File: src/rtl/frame_buf_sched_if.sv
// Purpose: writer/reader handshake and memory-strobe bundle for frame_buf_sched.
// Latency: none, plain wires.
// Backpressure: wr_ready/rd_ready gate word transfer; a start request is dropped when no slot is available.
interface frame_buf_sched_if #(
    parameter int BUF_IDX_W  = 1,
    parameter int ADDR_WIDTH = 3
);
    logic                  wr_frame_start;
    logic                  wr_valid;
    logic                  wr_abort;
    logic                  wr_ready;
    logic [BUF_IDX_W-1:0]  wr_buf;
    logic [ADDR_WIDTH-1:0] wr_addr;
    logic                  wr_mem_en;
    logic                  wr_start_miss;
    logic                  rd_frame_start;
    logic                  rd_valid;
    logic                  rd_ready;
    logic [BUF_IDX_W-1:0]  rd_buf;
    logic [ADDR_WIDTH-1:0] rd_addr;
    logic                  rd_mem_en;
    logic                  rd_start_miss;
    logic [BUF_IDX_W:0]    full_count;

    // Pixel source/sink side.
    modport master (
        output wr_frame_start, wr_valid, wr_abort, rd_frame_start, rd_valid,
        input  wr_ready, wr_buf, wr_addr, wr_mem_en, wr_start_miss,
        input  rd_ready, rd_buf, rd_addr, rd_mem_en, rd_start_miss, full_count
    );

    // Scheduler side.
    modport slave (
        input  wr_frame_start, wr_valid, wr_abort, rd_frame_start, rd_valid,
        output wr_ready, wr_buf, wr_addr, wr_mem_en, wr_start_miss,
        output rd_ready, rd_buf, rd_addr, rd_mem_en, rd_start_miss, full_count
    );
endinterface

File: src/rtl/frame_buf_sched.sv
// Purpose: allocates frame slots to one writer and one reader, FIFO-orders completed frames, generates word addresses.
// Latency: grant visible one cycle after start; mem enables combinational from valid.
// Backpressure: start requests with no eligible slot are dropped with a one-cycle miss pulse; requester retries.
module frame_buf_sched #(
    parameter int NUM_BUFS   = 2,
    parameter int BUF_IDX_W  = 1,
    parameter int ADDR_WIDTH = 3
) (
    input logic               wr_clk,
    input logic               reset,
    frame_buf_sched_if.slave  bus
);
    typedef enum logic [1:0] {S_FREE, S_WRITING, S_FULL, S_READING} slot_st_t;
    typedef enum logic {W_IDLE, W_FILL} wr_st_t;
    typedef enum logic {R_IDLE, R_READ} rd_st_t;

    slot_st_t              slot_st [NUM_BUFS];
    logic [BUF_IDX_W-1:0]  q_mem   [NUM_BUFS];
    logic [BUF_IDX_W-1:0]  q_head, q_tail;
    logic [BUF_IDX_W:0]    q_cnt;

    wr_st_t                wr_st;
    logic [BUF_IDX_W-1:0]  wr_buf_q;
    logic [ADDR_WIDTH-1:0] wr_addr_q;
    logic                  wr_miss_q;
    rd_st_t                rd_st;
    logic [BUF_IDX_W-1:0]  rd_buf_q;
    logic [ADDR_WIDTH-1:0] rd_addr_q;
    logic                  rd_miss_q;

    logic                  free_vld;
    logic [BUF_IDX_W-1:0]  free_idx;
    logic                  wr_grant, wr_drop, wr_done, rd_grant, rd_done;

    function automatic logic [BUF_IDX_W-1:0] ptr_inc(input logic [BUF_IDX_W-1:0] p);
        return (p == BUF_IDX_W'(NUM_BUFS - 1)) ? '0 : p + BUF_IDX_W'(1);
    endfunction

    // Lowest-index FREE slot, taken from registered state so a slot freed this cycle waits a cycle.
    always_comb begin
        free_vld = 1'b0;
        free_idx = '0;
        for (int i = NUM_BUFS - 1; i >= 0; i--) begin
            if (slot_st[i] == S_FREE) begin
                free_vld = 1'b1;
                free_idx = BUF_IDX_W'(i);
            end
        end
    end

    // Slot lifecycle events; abort outranks the final word.
    assign wr_grant = (wr_st == W_IDLE) && bus.wr_frame_start && free_vld;
    assign wr_drop  = (wr_st == W_FILL) && bus.wr_abort;
    assign wr_done  = (wr_st == W_FILL) && !bus.wr_abort && bus.wr_valid && (&wr_addr_q);
    assign rd_grant = (rd_st == R_IDLE) && bus.rd_frame_start && (q_cnt != '0);
    assign rd_done  = (rd_st == R_READ) && bus.rd_valid && (&rd_addr_q);

    assign bus.wr_ready      = (wr_st == W_FILL);
    assign bus.wr_buf        = wr_buf_q;
    assign bus.wr_addr       = wr_addr_q;
    assign bus.wr_mem_en     = (wr_st == W_FILL) && bus.wr_valid && !bus.wr_abort;
    assign bus.wr_start_miss = wr_miss_q;
    assign bus.rd_ready      = (rd_st == R_READ);
    assign bus.rd_buf        = rd_buf_q;
    assign bus.rd_addr       = rd_addr_q;
    assign bus.rd_mem_en     = (rd_st == R_READ) && bus.rd_valid;
    assign bus.rd_start_miss = rd_miss_q;
    assign bus.full_count    = q_cnt;

    // Writer FSM: claim a free slot, step the address per accepted word, release on last word or abort.
    always_ff @(posedge wr_clk) begin
        if (reset) begin
            wr_st     <= W_IDLE;
            wr_buf_q  <= '0;
            wr_addr_q <= '0;
            wr_miss_q <= 1'b0;
        end else begin
            wr_miss_q <= 1'b0;
            case (wr_st)
                W_IDLE: begin
                    if (bus.wr_frame_start) begin
                        if (free_vld) begin
                            wr_buf_q  <= free_idx;
                            wr_addr_q <= '0;
                            wr_st     <= W_FILL;
                        end else begin
                            wr_miss_q <= 1'b1;
                        end
                    end
                end
                W_FILL: begin
                    if (bus.wr_abort) begin
                        wr_addr_q <= '0;
                        wr_st     <= W_IDLE;
                    end else if (bus.wr_valid) begin
                        wr_addr_q <= wr_addr_q + ADDR_WIDTH'(1);
                        if (&wr_addr_q) wr_st <= W_IDLE;
                    end
                end
                default: wr_st <= W_IDLE;
            endcase
        end
    end

    // Reader FSM: take the oldest completed slot, step the address per consumed word, free on last word.
    always_ff @(posedge wr_clk) begin
        if (reset) begin
            rd_st     <= R_IDLE;
            rd_buf_q  <= '0;
            rd_addr_q <= '0;
            rd_miss_q <= 1'b0;
        end else begin
            rd_miss_q <= 1'b0;
            case (rd_st)
                R_IDLE: begin
                    if (bus.rd_frame_start) begin
                        if (q_cnt != '0) begin
                            rd_buf_q  <= q_mem[q_head];
                            rd_addr_q <= '0;
                            rd_st     <= R_READ;
                        end else begin
                            rd_miss_q <= 1'b1;
                        end
                    end
                end
                R_READ: begin
                    if (bus.rd_valid) begin
                        rd_addr_q <= rd_addr_q + ADDR_WIDTH'(1);
                        if (&rd_addr_q) rd_st <= R_IDLE;
                    end
                end
                default: rd_st <= R_IDLE;
            endcase
        end
    end

    // Per-slot state; writer and reader events always target distinct slots.
    always_ff @(posedge wr_clk) begin
        if (reset) begin
            for (int i = 0; i < NUM_BUFS; i++) slot_st[i] <= S_FREE;
        end else begin
            for (int i = 0; i < NUM_BUFS; i++) begin
                if (wr_grant && free_idx == BUF_IDX_W'(i))     slot_st[i] <= S_WRITING;
                if (wr_drop  && wr_buf_q == BUF_IDX_W'(i))     slot_st[i] <= S_FREE;
                if (wr_done  && wr_buf_q == BUF_IDX_W'(i))     slot_st[i] <= S_FULL;
                if (rd_grant && q_mem[q_head] == BUF_IDX_W'(i)) slot_st[i] <= S_READING;
                if (rd_done  && rd_buf_q == BUF_IDX_W'(i))     slot_st[i] <= S_FREE;
            end
        end
    end

    // Ready-queue pointers and occupancy; simultaneous push and pop leave the count unchanged.
    always_ff @(posedge wr_clk) begin
        if (reset) begin
            q_head <= '0;
            q_tail <= '0;
            q_cnt  <= '0;
        end else begin
            if (wr_done)  q_tail <= ptr_inc(q_tail);
            if (rd_grant) q_head <= ptr_inc(q_head);
            case ({wr_done, rd_grant})
                2'b10:   q_cnt <= q_cnt + 1'b1;
                2'b01:   q_cnt <= q_cnt - 1'b1;
                default: q_cnt <= q_cnt;
            endcase
        end
    end

    // Ready-queue storage; contents are meaningless while the count says empty, so no reset.
    always_ff @(posedge wr_clk) begin
        if (wr_done) q_mem[q_tail] <= wr_buf_q;
    end
endmodule

File: src/flat_wrapper.sv
// flat-port wrapper written by rule: the top's interface ports become plain ports
module frame_buf_sched_flat 
#(
    parameter int NUM_BUFS   = 2,
    parameter int BUF_IDX_W  = 1,
    parameter int ADDR_WIDTH = 3
)
  (wr_clk, reset, bus_wr_frame_start, bus_wr_valid, bus_wr_abort, bus_rd_frame_start, bus_rd_valid, bus_wr_ready, bus_wr_buf, bus_wr_addr, bus_wr_mem_en, bus_wr_start_miss, bus_rd_ready, bus_rd_buf, bus_rd_addr, bus_rd_mem_en, bus_rd_start_miss, bus_full_count);
  frame_buf_sched_if #(.BUF_IDX_W(BUF_IDX_W), .ADDR_WIDTH(ADDR_WIDTH)) bus_i ();
  input logic wr_clk;
  input logic reset;
  input wire logic [$bits(bus_i.wr_frame_start)-1:0] bus_wr_frame_start;
  input wire logic [$bits(bus_i.wr_valid)-1:0] bus_wr_valid;
  input wire logic [$bits(bus_i.wr_abort)-1:0] bus_wr_abort;
  input wire logic [$bits(bus_i.rd_frame_start)-1:0] bus_rd_frame_start;
  input wire logic [$bits(bus_i.rd_valid)-1:0] bus_rd_valid;
  output wire logic [$bits(bus_i.wr_ready)-1:0] bus_wr_ready;
  output wire logic [$bits(bus_i.wr_buf)-1:0] bus_wr_buf;
  output wire logic [$bits(bus_i.wr_addr)-1:0] bus_wr_addr;
  output wire logic [$bits(bus_i.wr_mem_en)-1:0] bus_wr_mem_en;
  output wire logic [$bits(bus_i.wr_start_miss)-1:0] bus_wr_start_miss;
  output wire logic [$bits(bus_i.rd_ready)-1:0] bus_rd_ready;
  output wire logic [$bits(bus_i.rd_buf)-1:0] bus_rd_buf;
  output wire logic [$bits(bus_i.rd_addr)-1:0] bus_rd_addr;
  output wire logic [$bits(bus_i.rd_mem_en)-1:0] bus_rd_mem_en;
  output wire logic [$bits(bus_i.rd_start_miss)-1:0] bus_rd_start_miss;
  output wire logic [$bits(bus_i.full_count)-1:0] bus_full_count;
  assign bus_i.wr_frame_start = bus_wr_frame_start;
  assign bus_i.wr_valid = bus_wr_valid;
  assign bus_i.wr_abort = bus_wr_abort;
  assign bus_i.rd_frame_start = bus_rd_frame_start;
  assign bus_i.rd_valid = bus_rd_valid;
  assign bus_wr_ready = bus_i.wr_ready;
  assign bus_wr_buf = bus_i.wr_buf;
  assign bus_wr_addr = bus_i.wr_addr;
  assign bus_wr_mem_en = bus_i.wr_mem_en;
  assign bus_wr_start_miss = bus_i.wr_start_miss;
  assign bus_rd_ready = bus_i.rd_ready;
  assign bus_rd_buf = bus_i.rd_buf;
  assign bus_rd_addr = bus_i.rd_addr;
  assign bus_rd_mem_en = bus_i.rd_mem_en;
  assign bus_rd_start_miss = bus_i.rd_start_miss;
  assign bus_full_count = bus_i.full_count;
  frame_buf_sched #(.NUM_BUFS(NUM_BUFS), .BUF_IDX_W(BUF_IDX_W), .ADDR_WIDTH(ADDR_WIDTH)) u_core (.wr_clk(wr_clk), .reset(reset), .bus(bus_i));
endmodule
File: config.mk
export PLATFORM = asap7
export DESIGN_NAME = frame_buf_sched_flat
export DESIGN_NICKNAME = d
export VERILOG_FILES = /design/src/rtl/frame_buf_sched_if.sv /design/src/rtl/frame_buf_sched.sv /design/src/flat_wrapper.sv
export SDC_FILE = /design/constraint.sdc
export NUM_CORES = 1
export LEC_CHECK = 0
export BUFFER_PORTS_ARGS = -buffer_cell BUFx2_ASAP7_75t_R
export CAP_MARGIN = 5
export CORE_AREA = 0.8 0.8 7 7.2
export CORNER = BC
export CTS_CLUSTER_SIZE = 40
export DETAILED_ROUTE_END_ITERATION = 10
export DIE_AREA = 0 0 7.8 8
export GPL_TIMING_DRIVEN = 1
export PLACE_DENSITY = 0.82
export SETUP_SLACK_MARGIN = 30.0
export SLEW_MARGIN = 20
export SYNTH_ARGS = -nofsm -noshare
export SYNTH_HDL_FRONTEND = slang
export SYNTH_SLANG_ARGS = --single-unit
File: constraint.sdc
# times in ps, capacitances in fF
create_clock -name wr_clk -period 410 [get_ports wr_clk]
set_input_delay 82 -clock wr_clk [delete_from_list [all_inputs] [get_ports wr_clk]]
set_output_delay 82 -clock wr_clk [all_outputs]
set_load 1 [all_outputs]
==> reports/qor.csv <==
stage;metric;value;unit
detailed_routing;1st-pass router iterations;4;
timing;Final Hold Vio Count;0;
die;row count;23;
power;Peak VDD IR;2220;uV
detailed_routing;routed vias;1371;
synthesis;Async SR Flop Fraction;0;%
detailed_routing;Vias/cell;6.32;
setup_path;Worst setup SP type;flip-flop;
clocking;CTS tree;built;
synthesis;syn_area_per_cell;0.124;um2
global_route;first-pass GRT wire length;562;um
timing;min Tclk post-route;231;ps
clocking;# hold bufs at CTS;0;
setup_path;R2R depth;5;
setup_path;WP data required;328;ps
synthesis;post-synthesis cell type count;27;
timing;Final Max Slew Viols;0;
clocking;Worst-path clk slew;29;ps
clocking;Post-CTS Resized;0;
setup_path;CP delay by family, top;flip-flops;
setup_path;crit path kind;reg -> out;
die;Initial Util;47.9;%
timing;Slew @ Worst Pin;83.4;ps
setup_path;flop-to-flop setup slack;211;ps
setup_path;Worst Path Arrival;149;ps
timing;sum of negative setup slack;0;ps
hold_path;Hold Path Depth;1;
hold_path;Hold Path Sink;u_core.q_mem[0];
synthesis;post-synthesis simple-gate area fraction;30.8;%
clocking;clk buf depth;2;
setup_path;worst reg2reg startpoint;u_core.bus.wr_ready;
place;DP Cell Count;213;
detailed_routing;routed wire length;346;um
place;post-place instance area;21.1;um2
synthesis;synthesized-area fraction occupied by adder cells;0;%
synthesis;Syn. warnings;1;
clocking;CTS H-tree lvls;1;
global_route;largest net degree at the start of global routing;18;
timing;RSZ-0062 raised after global routing;no;
cells_and_area;register area;6.71;um2
timing;Setup Skew;2.95;ps
cells_and_area;share of post-route cells with drive strength above 1;34.5;%
setup_path;crit path buf inv count;2;
timing;final setup fails;0;
clocking;Clock Latency Late Sink;36;ps
detailed_routing;drt wl/cell;1.59;um
cells_and_area;Layout Nets;179;
die;DIE AREA;62.4;um2
clocking;CTS Buf Count;3;
setup_path;CP Cell Sequence;INVx1 > AND2x2 > BUFx2;
setup_path;r2r endpoint;u_core.slot_st[0][0];
synthesis;Synthesized Nets;155;
synthesis;Seq/Total Area, Yosys;36.6;%
timing;fin crit share;56.4;%
cells_and_area;multi-input logic area;10.4;um2
die;core area;38.2;um2
die;Die W;7.80;um
power;Leakage;0.0133;uW
clocking;clock root cell;BUFx2;
cells_and_area;most frequent cells in the layout;BUFx2, DFFHQNx1, INVx1;
cells_and_area;commonest non-fill, non-tap cell in the layout;BUFx2;
outcome;status;complete, no violations;
clocking;Sink Count;23;
detailed_routing;DRT iter0 DRCs;30;
place;buffers added on ports;22;
synthesis;Post-Synthesis Cells;148;
detailed_routing;Post-DRT Antenna Nets;0;
place;Final Wtd Congestion;0.510;
synthesis;largest family of logic cells by synthesized area;simple AND/OR/NAND/NOR gates;
power;Power Density;7340;nW/um2
synthesis;Compound-Gate Fraction of Synth Area;23.5;%
detailed_routing;drt drc;0;
place;post-place setup slack;142;ps
setup_path;slowest cell on the critical path;DFFHQNx1;
global_route;vias in the first global route;1362;
cells_and_area;Finished Layout Cells;217;
setup_path;max incr delay on CP;55;ps
cells_and_area;Area Growth Syn to Fin;17.3;%
run;total of max-cap violations;0;
timing;maximum clock rate;4.33;GHz
place;post-DP HPWL;283;um
global_route;Global Route Usage Sum;6.93;%
cells_and_area;post-layout util;56.3;%
hold_path;hold path start;u_core.q_mem[0];
cells_and_area;n_diodes;0;
global_route;Overflow after GRT;0;
timing;fin worst setup slack;179;ps
hold_path;Hold Crit Class;reg -> reg;
clocking;post-CTS setup buffers;0;
synthesis;mapped cell area;18.3;um2
synthesis;synthesized flop and latch total;23;
die;die height;8;um
die;io pins;23;
setup_path;Crit. End Element;output port;
setup_path;maximum fanout along the worst path;7;
synthesis;predominant post-synthesis flop cell;DFFHQNx1;
cells_and_area;Design Area, Final;21.5;um2
cells_and_area;FILL cells;202;
synthesis;xor/xnor share of the synthesized area;2.63;%
timing;Slew HR;73.9;%
==> cell families after synthesis <==
kind of cell | count (synthesis)
simple gates | 61
compound gates | 36
buf+inv | 25
flops | 23
xor+xnor | 3
==> worst reg2reg max path, delay by kind of cell (launching register included) <==
family / cells / stage delay (ps)
flops: 1 / 54
simple gates: 2 / 75
compound gates: 3 / 65
==> Yosys cell counts (2+ instances only) <==
cell	instances	area share [%]
OAI21x1	2	1.3
NAND2x1	8	3.8
OA21x2	10	5.6
AND3x1	12	5.7
OR2x2	5	2.4
OR3x1	8	3.8
BUFx2	3	1.2
AOI211x1	2	1.9
XNOR2x2	3	2.6
INVx1	22	5.3
AND2x2	10	4.8
AO32x1	3	1.9
AO221x1	3	2.4
OA22x2	2	1.6
DFFHQNx1	23	37
AND4x1	4	2.2
AO21x1	4	1.9
AOI21x1	7	4.5
NOR2x1	9	4.3
==> routing by layer <==
metal / vias up / track usage (%) / share of wire, % / wire length, um
M1: 558 / - / - / -
M2: 729 / 13.2 / 34 / 119
M3: 63 / 15.9 / 55 / 190
M4: 21 / 1.23 / 5.5 / 19
M5: 0 / 2.97 / 4.6 / 16
M6: 0 / 0 / 0 / 0
M7: - / 0 / 0 / 0
==> metrics by stage <==
step,total power [uW],hold slack (ps)
after global routing,161,39.9
final,158,37.3
after floorplan,103,34.7
after CTS,158,37.3
after detailed placement,108,36.2
after global placement,107,35.7
==> sequential cells by signal, summed over array words and instances (netlist names), 2 cells and up, named ones only <==
signal                 count
u_core.bus.rd_addr         3
u_core.bus.full_count      2
u_core.slot_st             4
u_core.q_mem               2
u_core.bus.wr_addr         3
==> cell type report <==
type                       instances  share of cell area, %
tap                               46                   6.24
clock buffer                       4                   2.10
multi-input combinational        100                   48.5
inverter                          22                   4.47
sequential                        23                   31.2
timing repair buffer              22                   7.46
==> power by group <==
part	switching [uW]	internal, uW	total (uW)
sequential	2.02	86.1	88.1
combinational	9.41	7.01	16.4
clock	26.7	26.6	53.3
==> worst max-delay path by stage <==
stage                                   start                    to  slack [ps]  cells after the start
after floorplan                  bus_wr_abort  u_core.slot_st[1][1]         189                      5
after global placement                  reset  u_core.slot_st[0][0]         146                      6
after detailed placement                reset  u_core.slot_st[0][0]         142                      6
after CTS                 u_core.bus.rd_ready         bus_rd_mem_en         180                      3
after global routing      u_core.bus.rd_ready         bus_rd_mem_en         173                      3
final                     u_core.bus.rd_ready         bus_rd_mem_en         179                      3
(Power assumes the default switching activity.)
